===== src/rtl/booth_issue_ctrl_if.sv =====
// booth_issue_ctrl_if
//   Bundles the operand handshake, the multiplier drive/return signals and
//   the result handshake of booth_issue_ctrl.
//   master : controller view (drives op_ready, mul_*, res_valid, res_product, busy)
//   slave  : environment view (drives op_valid, op_a, op_b, mul_product, res_ready)
interface booth_issue_ctrl_if #(
    parameter int Width_inputs  = 16,
    parameter int Width_product = 32
);
    logic                     op_valid;
    logic                     op_ready;
    logic [Width_inputs-1:0]  op_a;
    logic [Width_inputs-1:0]  op_b;
    logic [Width_inputs-1:0]  mul_a;
    logic [Width_inputs-1:0]  mul_b;
    logic                     mul_ld;
    logic                     mul_ld_pp;
    logic [Width_product-1:0] mul_product;
    logic                     res_valid;
    logic                     res_ready;
    logic [Width_product-1:0] res_product;
    logic                     busy;

    modport master (
        input  op_valid, op_a, op_b, mul_product, res_ready,
        output op_ready, mul_a, mul_b, mul_ld, mul_ld_pp, res_valid, res_product, busy
    );

    modport slave (
        output op_valid, op_a, op_b, mul_product, res_ready,
        input  op_ready, mul_a, mul_b, mul_ld, mul_ld_pp, res_valid, res_product, busy
    );
endinterface


===== src/rtl/booth_issue_ctrl.sv =====
// booth_issue_ctrl
//   Issues one operand pair at a time to a fixed-latency sequential Booth
//   multiplier, waits out its latency, and holds the product until the
//   consumer takes it.
//   Ports:
//     clk   - sole clock, rising edge
//     reset - asynchronous, active-high
//     bus   - booth_issue_ctrl_if.master: op_valid/op_ready/op_a/op_b,
//             mul_a/mul_b/mul_ld/mul_ld_pp/mul_product,
//             res_valid/res_ready/res_product, busy
//   Optional feature: define BOOTH_ISSUE_ZERO_BYPASS_EN to short-circuit
//   operations with a zero operand straight to HOLD with a zero product.
module booth_issue_ctrl #(
    parameter int Width_inputs  = 16,
    parameter int Width_product = 32,
    parameter int Latency       = 17
) (
    input  logic                clk,
    input  logic                reset,
    booth_issue_ctrl_if.master  bus
);

    if (Width_product != 2 * Width_inputs) begin : g_width_check
        $error("Width_product must equal 2*Width_inputs");
    end

    localparam int CntW = (Latency > 1) ? $clog2(Latency) : 1;
    localparam logic [CntW-1:0] CntLoad = CntW'(Latency - 1);

    typedef enum logic [1:0] {
        ST_IDLE,
        ST_LOAD,
        ST_WAIT,
        ST_HOLD
    } state_e;

    state_e                   state_q, state_d;
    logic [CntW-1:0]          cnt_q, cnt_d;
    logic [Width_inputs-1:0]  a_q, a_d;
    logic [Width_inputs-1:0]  b_q, b_d;
    logic [Width_product-1:0] prod_q, prod_d;

    always_ff @(posedge clk or posedge reset) begin
        if (reset) begin
            state_q <= ST_IDLE;
            cnt_q   <= '0;
            a_q     <= '0;
            b_q     <= '0;
            prod_q  <= '0;
        end else begin
            state_q <= state_d;
            cnt_q   <= cnt_d;
            a_q     <= a_d;
            b_q     <= b_d;
            prod_q  <= prod_d;
        end
    end

    always_comb begin
        state_d = state_q;
        cnt_d   = cnt_q;
        a_d     = a_q;
        b_d     = b_q;
        prod_d  = prod_q;
        unique case (state_q)
            ST_IDLE: begin
                // op_ready is high only here, so op_valid alone marks an accept
                if (bus.op_valid) begin
                    a_d = bus.op_a;
                    b_d = bus.op_b;
`ifdef BOOTH_ISSUE_ZERO_BYPASS_EN
                    if ((bus.op_a == '0) || (bus.op_b == '0)) begin
                        prod_d  = '0;
                        state_d = ST_HOLD;
                    end else begin
                        state_d = ST_LOAD;
                    end
`else
                    state_d = ST_LOAD;
`endif
                end
            end
            ST_LOAD: begin
                // counter runs Latency-1 .. 0, giving Latency cycles in WAIT
                cnt_d   = CntLoad;
                state_d = ST_WAIT;
            end
            ST_WAIT: begin
                if (cnt_q == '0) begin
                    prod_d  = bus.mul_product;
                    state_d = ST_HOLD;
                end else begin
                    cnt_d = cnt_q - 1'b1;
                end
            end
            ST_HOLD: begin
                if (bus.res_ready) begin
                    state_d = ST_IDLE;
                end
            end
            default: state_d = ST_IDLE;
        endcase
    end

    assign bus.op_ready    = (state_q == ST_IDLE);
    assign bus.busy        = (state_q != ST_IDLE);
    assign bus.mul_ld      = (state_q == ST_LOAD);
    assign bus.mul_ld_pp   = (state_q == ST_LOAD);
    assign bus.res_valid   = (state_q == ST_HOLD);
    assign bus.mul_a       = a_q;
    assign bus.mul_b       = b_q;
    assign bus.res_product = prod_q;

endmodule


===== src/flat_wrapper.sv =====
// flat-port wrapper written by rule: the top's interface ports become plain ports
module booth_issue_ctrl_flat 
#(
    parameter int Width_inputs  = 16,
    parameter int Width_product = 32,
    parameter int Latency       = 17
)
  (clk, reset, bus_op_valid, bus_op_a, bus_op_b, bus_mul_product, bus_res_ready, bus_op_ready, bus_mul_a, bus_mul_b, bus_mul_ld, bus_mul_ld_pp, bus_res_valid, bus_res_product, bus_busy);
  booth_issue_ctrl_if #(.Width_inputs(Width_inputs), .Width_product(Width_product)) bus_i ();
  input  logic clk;
  input  logic reset;
  input wire logic [$bits(bus_i.op_valid)-1:0] bus_op_valid;
  input wire logic [$bits(bus_i.op_a)-1:0] bus_op_a;
  input wire logic [$bits(bus_i.op_b)-1:0] bus_op_b;
  input wire logic [$bits(bus_i.mul_product)-1:0] bus_mul_product;
  input wire logic [$bits(bus_i.res_ready)-1:0] bus_res_ready;
  output wire logic [$bits(bus_i.op_ready)-1:0] bus_op_ready;
  output wire logic [$bits(bus_i.mul_a)-1:0] bus_mul_a;
  output wire logic [$bits(bus_i.mul_b)-1:0] bus_mul_b;
  output wire logic [$bits(bus_i.mul_ld)-1:0] bus_mul_ld;
  output wire logic [$bits(bus_i.mul_ld_pp)-1:0] bus_mul_ld_pp;
  output wire logic [$bits(bus_i.res_valid)-1:0] bus_res_valid;
  output wire logic [$bits(bus_i.res_product)-1:0] bus_res_product;
  output wire logic [$bits(bus_i.busy)-1:0] bus_busy;
  assign bus_i.op_valid = bus_op_valid;
  assign bus_i.op_a = bus_op_a;
  assign bus_i.op_b = bus_op_b;
  assign bus_i.mul_product = bus_mul_product;
  assign bus_i.res_ready = bus_res_ready;
  assign bus_op_ready = bus_i.op_ready;
  assign bus_mul_a = bus_i.mul_a;
  assign bus_mul_b = bus_i.mul_b;
  assign bus_mul_ld = bus_i.mul_ld;
  assign bus_mul_ld_pp = bus_i.mul_ld_pp;
  assign bus_res_valid = bus_i.res_valid;
  assign bus_res_product = bus_i.res_product;
  assign bus_busy = bus_i.busy;
  booth_issue_ctrl #(.Width_inputs(Width_inputs), .Width_product(Width_product), .Latency(Latency)) u_core (.clk(clk), .reset(reset), .bus(bus_i));
endmodule

===== config.mk =====
export PLATFORM = asap7
export DESIGN_NAME = booth_issue_ctrl_flat
export DESIGN_NICKNAME = d
export VERILOG_FILES = /design/src/rtl/booth_issue_ctrl_if.sv /design/src/rtl/booth_issue_ctrl.sv /design/src/flat_wrapper.sv
export SDC_FILE = /design/constraint.sdc
export NUM_CORES = 1
export LEC_CHECK = 0
export ABC_AREA = 1
export CORE_ASPECT_RATIO = 1.4
export CORE_MARGIN = 2.5
export CORE_UTILIZATION = 46
export CORNER = TC
export DETAILED_ROUTE_END_ITERATION = 16
export DONT_BUFFER_PORTS = 1
export SETUP_SLACK_MARGIN = 20.0
export SLEW_MARGIN = 15
export SYNTH_ARGS = -nofsm -noshare
export SYNTH_HDL_FRONTEND = slang
export SYNTH_SLANG_ARGS = --single-unit

===== constraint.sdc =====
# times in ps, capacitances in fF
create_clock -name clk -period 600 [get_ports clk]
set_clock_uncertainty 10 [all_clocks]
set_input_delay 120 -clock clk [delete_from_list [all_inputs] [get_ports clk]]
set_output_delay 120 -clock clk [all_outputs]
set_load 5 [all_outputs]

==> results of run 1 <==
-- cells in the final DEF (no fill, tap or decap) --
cell type and n:
INVx1 101, OAI21x1 71, DFFASRHQNx1 71, TIEHIx1 71
NOR2x1 34, AO21x2 20, AO21x1 12, BUFx4 9
NAND2x1 6, NAND2x2 5, AOI21x1 3, BUFx10 3
BUFx3 3, INVx2 2, INVx3 2, AND2x2 2
BUFx2 2, AND3x1 1, INVx4 1, NOR2x2 1
OA21x2 1, NOR3x1 1, XNOR2x2 1, OR3x1 1
XOR2x2 1, BUFx8 1
-- metrics by stage --
step	util	setup slack (ps)	power, mW	std cells	hold slack, ps
finish	0.526	231	0.792	516	37.8
global route	0.526	221	0.825	516	32.6
CTS	0.526	228	0.803	516	36.1
detailed placement	0.508	274	0.700	500	56.2
global placement	0.508	276	0.696	500	55.2
floorplan	-	287	0.686	425	52.8
-- report_power, final --
| group | total (mW) | internal [mW] | switching [mW] |
|---|---|---|---|
| clock network | 0.104 | 0.0571 | 0.0471 |
| logic | 0.403 | 0.110 | 0.293 |
| registers | 0.285 | 0.240 | 0.0441 |
-- registers in the layout, indices dropped and copies added (netlist names) --
signal / flops
u_core.bus.res_product: 32
u_core.state_q: 2
u_core.bus.mul_b: 16
u_core.cnt_q: 5
u_core.bus.mul_a: 16
-- critical path: stages (launching register included) --
cell         delay (ps)
DFFASRHQNx1          92
AND2x2               48
INVx1                35
-- metal layers --
layer  part of all wire  wire length, um
M7                    0                0
M6                    0                0
M5                 0.14              153
M4                 0.14              163
M3                 0.41              460
M2                 0.31              348
-- area by class of cell --
class | count | area [um^2] | share of cell area
tie | 71 | 3.11 | 0.0549
multi-input combinational | 160 | 17.0 | 0.301
clock inverter | 1 | 0.0729 | 0.00129
timing repair buffer | 3 | 0.262 | 0.00464
tap | 90 | 2.62 | 0.0464
clock buffer | 15 | 1.85 | 0.0327
inverter | 105 | 4.69 | 0.0830
sequential | 71 | 26.9 | 0.476
-- logic make-up after synthesis --
logic type / count (synthesis)
buffers and inverters: 123
AO/OA/AOI/OAI: 107
flip-flops: 71
AND/OR/NAND/NOR: 51
XOR/XNOR: 2
other: 1
-- worst max-delay path by stage --
stage                                             start                               to  slack, ps  cells past startpoint
after global routing      u_core.state_q[0]$_DFFE_PP0P_                         bus_busy        221                      2
after floorplan                                   reset  u_core.bus.mul_a[0]$_DFFE_PP0P_        287                      1
final                     u_core.state_q[0]$_DFFE_PP0P_                         bus_busy        231                      2
after CTS                 u_core.state_q[0]$_DFFE_PP0P_                         bus_busy        228                      2
after global placement                     bus_op_valid  u_core.bus.mul_b[4]$_DFFE_PP0P_        276                      3
after detailed placement                   bus_op_valid  u_core.bus.mul_b[4]$_DFFE_PP0P_        274                      3
==> metrics.md, run 1 <==
| Metric | Value |
|---|---|
| Run status | finished clean |
| I/O pin total | 137 |
| Synth cell types | 26 |
| Max-Cap Viols | 0 |
| Placed Instance Area | 54.6 um^2 |
| Reg2reg path depth | 5 |
| Routed WL per cell | 2.18 um |
| P_leak | 29.8 nW |
| GRT Total Usage | 0.0559 |
| R2R setup slack | 287 ps |
| Worst-path clk slew | 22 ps |
| GRT Residual Overflow | 0 |
| RSZ-0062 raised after global routing | no |
| TNS Setup | 0 ps |
| Combinational family with the most area after synthesis | compound AO/OA/AOI/OAI gates |
| Area share of the largest cell type after synthesis | 0.523 |
| Simple logic cell fraction of the synthesized area | 0.0950 |
| Adder-cell share of the synthesized area | 0 |
| Sequential area share after synthesis | 0.523 |
| CTS tree | done |
| Syn_area_per_cell | 0.145 um^2 |
| DRT iter0 DRCs | 47 |
| Via count of the first global-routing pass | 2849 |
| Final setup viols | 0 |
| Worst vdd ir | 4.04 mV |
| Global Route M3 Usage | 0.0945 |
| Commonest cells post-synth | 102 x INVx1, 71 x DFFASRHQNx1, 71 x OAI21x1 |
| Nets | 489 |
| Synth Register Bits | 71 |
| Setup crit start kind | flip-flop |
| Clock sink count | 71 |
| FF-to-FF Start | u_core.state_q[0]$_DFFE_PP0P_ |
| DR vias | 2999 |
| Largest net degree at the start of global routing | 65 |
| Via density | 5.81 |
| Gpl congestion | 0.540 |
| Die footprint | 244 um^2 |
| Crit share post-route | 0.615 |
| M2 Use GR | 0.100 |
| Die span in y | 17.5 um |
| CTS root buffer | BUFx4 |
| Crit path required time | 470 ps |
| Routed wire length | 1130 um |
| Crit path max fanout | 7 |
| M4 Usage GRT | 0.0406 |
| Most common cell in the netlist | INVx1 |
| Worst Hold Class | in2reg |
| Num CTS Buffers | 9 |
| Fin. Hold Viols | 0 |
| Max Buffers Root-to-Sink | 2 |
| Post-cts sizing count | 0 |
| First-pass GRT wire length | 1680 um |
| Setup crit end kind | primary output |
| Main synth FF type | DFFASRHQNx1 |
| Post-Syn Area | 51.4 um^2 |
| Crit path arrival time | 239 ps |
| Hold Crit Start | bus_res_ready |
| Ys async rst share | 1.00 |
| Power density cells | 14000 nW/um^2 |
| Core area | 108 um^2 |
| XOR/XNOR Fraction of Synth Area | 0.00624 |
| Compound-gate portion of the synthesized area | 0.230 |
| FP Rows | 45 |
| Top post-synthesis cells by area | DFFASRHQNx1 52%, OAI21x1 16%, INVx1 8.7%, NOR2x1 5.8%, AO21x2 4.0% |
| Dpl hpwl | 886 um |
| Critical path type | reg2out |
| Rel. slew slack | 0.334 |
| Area leader, netlist | DFFASRHQNx1 |
| Starting Density | 0.478 |
| Post-CTS Setup Bufs | 0 |
| IO Port Bufs | 0 |
| Worst r2r dst | u_core.bus.res_product[16]$_DFFE_PP0P_ |
| Area delta synth->final | 9.95% |
| Gr busiest metal | M2 |
| Hold_buf cts | 0 |
| Residual DRC | 0 |
| Final min period | 369 ps |
| Worst hold path depth | 1 |
| Clk Latency, worst-skew pair | 62 ps |
| Slew @ Worst Pin | 213 ps |
| Die extent in x | 13.9 um |
| Cell count after synthesis | 355 |
| Ratio of cells with drive above 1 in the final layout | 0.127 |
| Htree depth | 3 |
| Yosys warns | 1 |
| Post-Layout Inst Area | 56.6 um^2 |
| DRT Pass-1 Iters | 4 |
| Final ANT Viol Nets | 0 |
| Hold Path End | u_core.state_q[1]$_DFFE_PP0P_ |
| F_max | 2710 MHz |
| Number of fillers in the final layout | 593 |
| Final Slew Violations | 0 |
| Diode count | 0 |
(Power assumes the default switching activity.)
==> inputs of run 2 (changes only) <==
==> constraint.sdc (replaced) <==
# times in ps, capacitances in fF
create_clock -name clk -period 360 [get_ports clk]
set_clock_uncertainty 10 [all_clocks]
set_input_delay 72 -clock clk [delete_from_list [all_inputs] [get_ports clk]]
set_output_delay 72 -clock clk [all_outputs]
set_load 5 [all_outputs]
==> run 2 against run 1 <==
- total power rose by 68%
- clock power is 59% higher
- non-clock buffer count grew 62
- worst hold slack got worse by 33 ps
- largest cell class unchanged
- sequential share of layout area is 3.5 points lower
- critical path type unchanged
- combinational power grew 71%
- clock-buffer cell count is 3 lower
- via count up 9.9%
- global-route usage rose by 0.21 points
==> metrics.md, run 2 (same netlist as run 1, synthesis figures left out) <==
| Metric | Value |
|---|---|
| Run status | finished clean (unchanged) |
| Hold Crit Start | bus_op_b[3] (was bus_res_ready) |
| Routed wire length | 1170 um (was 1130 um) |
| F_max | 3100 MHz |
| DP Worst Slack | 72.1 ps (was 274 ps) |
| Gate power share | 0.520 (was 0.509) |
| Design Power | 1.33 mW (was 0.792 mW) |
| Switching pwr | 0.651 mW (was 0.384 mW) |
| Dpl hpwl | 911 um (was 886 um) |
| First-pass GRT wire length | 1760 um (was 1680 um) |
| Worst Hold Class | in2reg (unchanged) |
| Area delta synth->final | 18.8% (was 9.95%) |
| Crit path arrival time | 240 ps (was 239 ps) |
| Critical path type | reg2out (unchanged) |
| Setup crit end kind | primary output (unchanged) |
| Starting Density | 0.478 (unchanged) |
| FP Rows | 45 (unchanged) |
| Rel. slew slack | 0.434 (was 0.334) |
| CTS root buffer | BUFx4 (unchanged) |
| Diode count | 0 (unchanged) |
| GRT Total Usage | 0.0580 (was 0.0559) |
| Post-CTS Setup Bufs | 0 (unchanged) |
| TNS Setup | 0 ps (unchanged) |
| Num CTS Buffers | 9 (unchanged) |
| P_leak | 34.3 nW (was 29.8 nW) |
| Seq pwr share | 0.356 (was 0.359) |
| Max Buffers Root-to-Sink | 2 (unchanged) |
| DRT Pass-1 Iters | 4 (unchanged) |
| Die footprint | 244 um^2 (unchanged) |
| Post-route setup slack | 37.7 ps (was 231 ps) |
| FF-to-FF Start | u_core.state_q[0]$_DFFE_PP0P_ (unchanged) |
| Power density cells | 21700 nW/um^2 (was 14000 nW/um^2) |
| Flip-flop count of the largest register after layout | 32 (unchanged) |
| RSZ-0062 raised after global routing | no (unchanged) |
| Die span in y | 17.5 um (unchanged) |
| Sw frac | 0.491 (was 0.485) |
| Worst hold path depth | 1 (unchanged) |
| Worst vdd ir | 4.65 mV (was 4.04 mV) |
| Ratio of cells with drive above 1 in the final layout | 0.238 (was 0.127) |
| Final Slew Violations | 0 (unchanged) |
| Fin. Hold Viols | 0 (unchanged) |
| Core area | 108 um^2 (unchanged) |
| DRT iter0 DRCs | 106 (was 47) |
| Final ANT Viol Nets | 0 (unchanged) |
| Htree depth | 3 (unchanged) |
| Clock share of power | 0.124 (was 0.132) |
| P_int | 0.676 mW (was 0.407 mW) |
| Hold Path End | u_core.bus.mul_b[3]$_DFFE_PP0P_ (was u_core.state_q[1]$_DFFE_PP0P_) |
| IO Port Bufs | 0 (unchanged) |
| Worst-path clk slew | 24 ps (was 22 ps) |
| Worst r2r dst | u_core.bus.res_product[4]$_DFFE_PP0P_ (was u_core.bus.res_product[16]$_DFFE_PP0P_) |
| Nets | 551 (was 489) |
| Via count of the first global-routing pass | 3065 (was 2849) |
| Crit path required time | 278 ps (was 470 ps) |
| Final min period | 322 ps |
| Max-Cap Viols | 0 (unchanged) |
| Gpl congestion | 0.541 (was 0.540) |
| Reg2reg path depth | 6 (was 5) |
| GRT Residual Overflow | 0 (unchanged) |
| R2R setup slack | 69 ps (was 287 ps) |
| Die extent in x | 13.9 um (unchanged) |
| Clk Latency, worst-skew pair | 62 ps (about the same) |
| Commonest non-fill, non-tap cell in the layout | INVx1 (unchanged) |
| Routed WL per cell | 2.02 um (was 2.18 um) |
| Via density | 5.70 (was 5.81) |
| Final setup viols | 0 (unchanged) |
| Residual DRC | 0 (unchanged) |
| Clock sink count | 71 (unchanged) |
| Most frequent cells in the layout | 101 x INVx1, 71 x OAI21x1, 71 x DFFASRHQNx1, 71 x TIEHIx1, 60 x BUFx2 (was 101 x INVx1, 71 x OAI21x1, 71 x DFFASRHQNx1, 71 x TIEHIx1, 34 x NOR2x1) |
| DR vias | 3295 (was 2999) |
| Setup crit start kind | flip-flop (unchanged) |
| Largest net degree at the start of global routing | 65 (unchanged) |
| I/O pin total | 137 (unchanged) |
| Slew @ Worst Pin | 181 ps (was 213 ps) |
| CTS tree | done (unchanged) |
| Crit share post-route | 0.895 |
| Crit path max fanout | 7 (unchanged) |
run 2: cell types whose count changed in the layout (fill, tap and decap cells not counted):
cell and delta:
INVx4 +1, BUFx6f +2, BUFx10 -1, BUFx2 +58, INVx3 +2
run 2: final cells by class:
type                       instances  area, um^2
clock buffer                      12        1.50
clock inverter                     4       0.306
fill                             587        46.5
inverter                         105        4.69
multi-input combinational        160        17.0
sequential                        71        26.9
tap                               90        2.62
tie                               71        3.11
timing repair buffer              65        4.93
run 2: per-stage QoR:
stage | util | hold slack (ps) | std cells | cell area (um^2)
after detailed placement | 0.510 | 55.1 | 502 | 54.9
after global routing | 0.568 | 0.146 | 578 | 61.1
after global placement | 0.510 | 55.5 | 502 | 54.9
after CTS | 0.553 | 0.115 | 556 | 59.5
after floorplan | - | 52.8 | 425 | 54.5
final | 0.568 | 5.01 | 578 | 61.1
run 2: power by group through the flow:
| stage | Clock (mW) | Combinational (mW) | Sequential, mW |
|---|---|---|---|
| after floorplan | 0 | 0.672 | 0.471 |
| after global placement | 0 | 0.685 | 0.479 |
| after detailed placement | 0 | 0.692 | 0.481 |
| after CTS | 0.168 | 0.700 | 0.474 |
| after global routing | 0.175 | 0.730 | 0.480 |
| final | 0.165 | 0.691 | 0.473 |
run 2: worst max-delay path, stage by stage (launching register included):
cell         delay, ps
DFFASRHQNx1         93
AND2x2              49
INVx1               35
run 2: timing repair:
item / in CTS / in global routing
endpoints found under the hold margin: 38 / 22
hold buffers: 38 / 22
resized for setup: 0 / 0
run 2: how the worst max path moves through the flow:
stage | startpoint | end | slack (ps) | depth (start not counted)
6_report | u_core.state_q[0]$_DFFE_PP0P_ | bus_busy | 38 | 2
5_1_grt | u_core.state_q[0]$_DFFE_PP0P_ | bus_busy | 28 | 2
4_1_cts | u_core.state_q[0]$_DFFE_PP0P_ | bus_busy | 35 | 2
3_5_place_dp | u_core.state_q[0]$_DFFE_PP0P_ | u_core.bus.res_product[4]$_DFFE_PP0P_ | 72 | 6
3_3_place_gp | u_core.cnt_q[0]$_DFFE_PP0P_ | u_core.bus.res_product[28]$_DFFE_PP0P_ | 76 | 6
2_1_floorplan | reset | u_core.bus.mul_a[0]$_DFFE_PP0P_ | 95 | 1
run 2: routing by layer:
layer / global-route usage / vias to the layer above / routed length, um
M4: 0.0388 / 82 / 147
M3: 0.105 / 232 / 531
M7: 0 / - / 0
M5: 0.0388 / 0 / 110
M2: 0.106 / 1742 / 377
M6: 0 / 0 / 0
M1: - / 1239 / -
==> inputs of run 3 (changes only) <==
==> constraint.sdc (replaced) <==
# times in ps, capacitances in fF
create_clock -name clk -period 360 [get_ports clk]
set_clock_uncertainty 10 [all_clocks]
set_input_delay 72 -clock clk [delete_from_list [all_inputs] [get_ports clk]]
set_output_delay 72 -clock clk [all_outputs]
set_load 10 [all_outputs]
==> run 3 against run 2 <==
- non-clock buffer count increased by 4
- clock power decreased by 3%
- global-route usage increased by 0.085 points
- largest power group unchanged
- via count increased by 1.2%
- design area increased by 0.69%
- combinational power increased by 34%
- core utilization increased by 0.39 points
- flip-flop and latch count unchanged
- critical path type unchanged
- routed wire length increased by 2.7%
==> metrics.md, run 3 (same netlist as run 1, synthesis figures left out) <==
| Metric | Value |
|---|---|
| Fin. Hold Viols | 0 (unchanged) |
| Cells along the critical path | AND2x2, INVx2 (was AND2x2, INVx1) |
| Final setup viols | 0 (unchanged) |
| First-pass GRT wire length | 1770 um (was 1760 um) |
| Design Power | 1.56 mW (was 1.33 mW) |
| CTS root buffer | BUFx4 (unchanged) |
| Die span in y | 17.5 um (unchanged) |
| Crit path max fanout | 5 (was 7) |
| Crit path required time | 278 ps (about the same) |
| Clock sink count | 71 (unchanged) |
| P_leak | 35.3 nW (was 34.3 nW) |
| Routed wire length | 1200 um (was 1170 um) |
| Core area | 108 um^2 (unchanged) |
| Rel. slew slack | 0.437 (was 0.434) |
| Critical path type | reg2out (unchanged) |
| Die extent in x | 13.9 um (unchanged) |
| Max Buffers Root-to-Sink | 2 (unchanged) |
| Area delta synth->final | 19.6% (was 18.8%) |
| Power density cells | 25300 nW/um^2 (was 21700 nW/um^2) |
| IO Port Bufs | 0 (unchanged) |
| Num CTS Buffers | 9 (unchanged) |
| Placed Instance Area | 55.4 um^2 (was 54.9 um^2) |
| Setup crit start kind | flip-flop (unchanged) |
| Worst vdd ir | 6.30 mV (was 4.65 mV) |
| Post-Layout Inst Area | 61.5 um^2 (was 61.1 um^2) |
| DRT Pass-1 Iters | 2 (was 4) |
| Commonest non-fill, non-tap cell in the layout | INVx1 (unchanged) |
| Run status | finished clean (unchanged) |
| I/O pin total | 137 (unchanged) |
| CTS tree | done (unchanged) |
| Dpl hpwl | 928 um (was 911 um) |
| Max-Cap Viols | 0 (unchanged) |
| Die footprint | 244 um^2 (unchanged) |
| Worst-path clk slew | 23 ps (was 24 ps) |
| Slew @ Worst Pin | 180 ps (was 181 ps) |
| Ratio of cells with drive above 1 in the final layout | 0.246 (was 0.238) |
| Number of fillers in the final layout | 577 (was 587) |
| RSZ-0062 raised after global routing | no (unchanged) |
| Worst Hold Class | in2async (was in2reg) |
| F_max | 3090 MHz (was 3100 MHz) |
| Starting Density | 0.478 (unchanged) |
| Flip-flop count of the largest register after layout | 32 (unchanged) |
| Clk Latency, worst-skew pair | 63 ps (was 62 ps) |
| Htree depth | 3 (unchanged) |
| Nets | 555 (was 551) |
| Diode count | 0 (unchanged) |
| DRT iter0 DRCs | 67 (was 106) |
| Most frequent cells in the layout | 100 x INVx1, 71 x OAI21x1, 71 x DFFASRHQNx1, 71 x TIEHIx1, 59 x BUFx2 (was 101 x INVx1, 71 x OAI21x1, 71 x DFFASRHQNx1, 71 x TIEHIx1, 60 x BUFx2) |
| GRT Total Usage | 0.0589 (was 0.0580) |
| Via density | 5.73 (was 5.70) |
| TNS Setup | 0 ps (unchanged) |
| Via count of the first global-routing pass | 3097 (was 3065) |
| Largest net degree at the start of global routing | 46 (was 65) |
| Final ANT Viol Nets | 0 (unchanged) |
| R2R setup slack | 69 ps (about the same) |
| Setup crit end kind | primary output (unchanged) |
| Residual DRC | 0 (unchanged) |
| FP Rows | 45 (unchanged) |
| Final min period | 323 ps (was 322 ps) |
| Crit share post-route | 0.898 (was 0.895) |
| Final Slew Violations | 0 (unchanged) |
| Gpl congestion | 0.540 (was 0.541) |
| Routed WL per cell | 2.06 um (was 2.02 um) |
| Crit path arrival time | 241 ps (was 240 ps) |
| CP max stage cell | DFFASRHQNx1 (unchanged) |
| DR vias | 3334 (was 3295) |
| Crit-path max cell delay | 82 ps (was 93 ps) |
| GRT Residual Overflow | 0 (unchanged) |
-- run 3: area by class of cell --
| cell class | count | area [um^2] | share of cell area |
|---|---|---|---|
| clock buffers | 12 | 1.40 | 0.0227 |
| clock inverters | 4 | 0.321 | 0.00521 |
| inverters | 105 | 4.71 | 0.0765 |
| multi-input cells | 160 | 17.0 | 0.277 |
| flip-flops and latches | 71 | 26.9 | 0.437 |
| well taps | 90 | 2.62 | 0.0427 |
| tie cells | 71 | 3.11 | 0.0505 |
| repair buffers | 69 | 5.42 | 0.0882 |
-- run 3: through the flow --
stage / worst slack, ps / hold WS [ps] / std cells / utilization
floorplan: 76.6 / 52.8 / 425 / -
global placement: 75.2 / 55.5 / 506 / 0.515
detailed placement: 74.0 / 57.3 / 506 / 0.515
CTS: 21.7 / 0.0644 / 564 / 0.559
global route: 26.9 / 0.0472 / 582 / 0.572
finish: 36.8 / 3.81 / 582 / 0.572
-- run 3: path summary, 6_finish.rpt --
kind,from,endpoint,cells past startpoint
setup / recovery,u_core.state_q[1]$_DFFE_PP0P_,bus_busy,2
max in group asynchronous,reset,u_core.bus.mul_a[15]$_DFFE_PP0P_,2
hold / removal,reset,u_core.bus.mul_a[10]$_DFFE_PP0P_,1
min in group clk,bus_op_b[5],u_core.bus.mul_b[5]$_DFFE_PP0P_,1
hold reg to reg,u_core.cnt_q[3]$_DFFE_PP0P_,u_core.cnt_q[3]$_DFFE_PP0P_,1
setup reg to reg,u_core.state_q[0]$_DFFE_PP0P_,u_core.bus.res_product[17]$_DFFE_PP0P_,6
-- run 3: report_power, final --
part	internal, mW	total (mW)	switching [mW]
logic	0.206	0.928	0.722
clock network	0.0755	0.160	0.0840
registers	0.401	0.471	0.0705
-- run 3: layer usage --
layer,vias up,routed length [um],global-route usage
M4,97,141,0.0393
M1,1247,-,-
M5,2,120,0.0368
M2,1775,383,0.106
M3,211,551,0.110
M6,2,0,0
M7,-,0,0
-- run 3: repair_timing --
action | in CTS | in global routing
hold buffers | 42 | 16
endpoints found under the hold margin | 42 | 16
endpoints found under the setup margin | 1 | 1
setup buffers | 0 | 2
resized for setup | 1 | 0
-- run 3: worst max-delay path, delay by kind of cell, from the launching register on --
kind,cells,cell delay (ps)
flops,1,82
buf+inv,1,40
simple gates,1,55
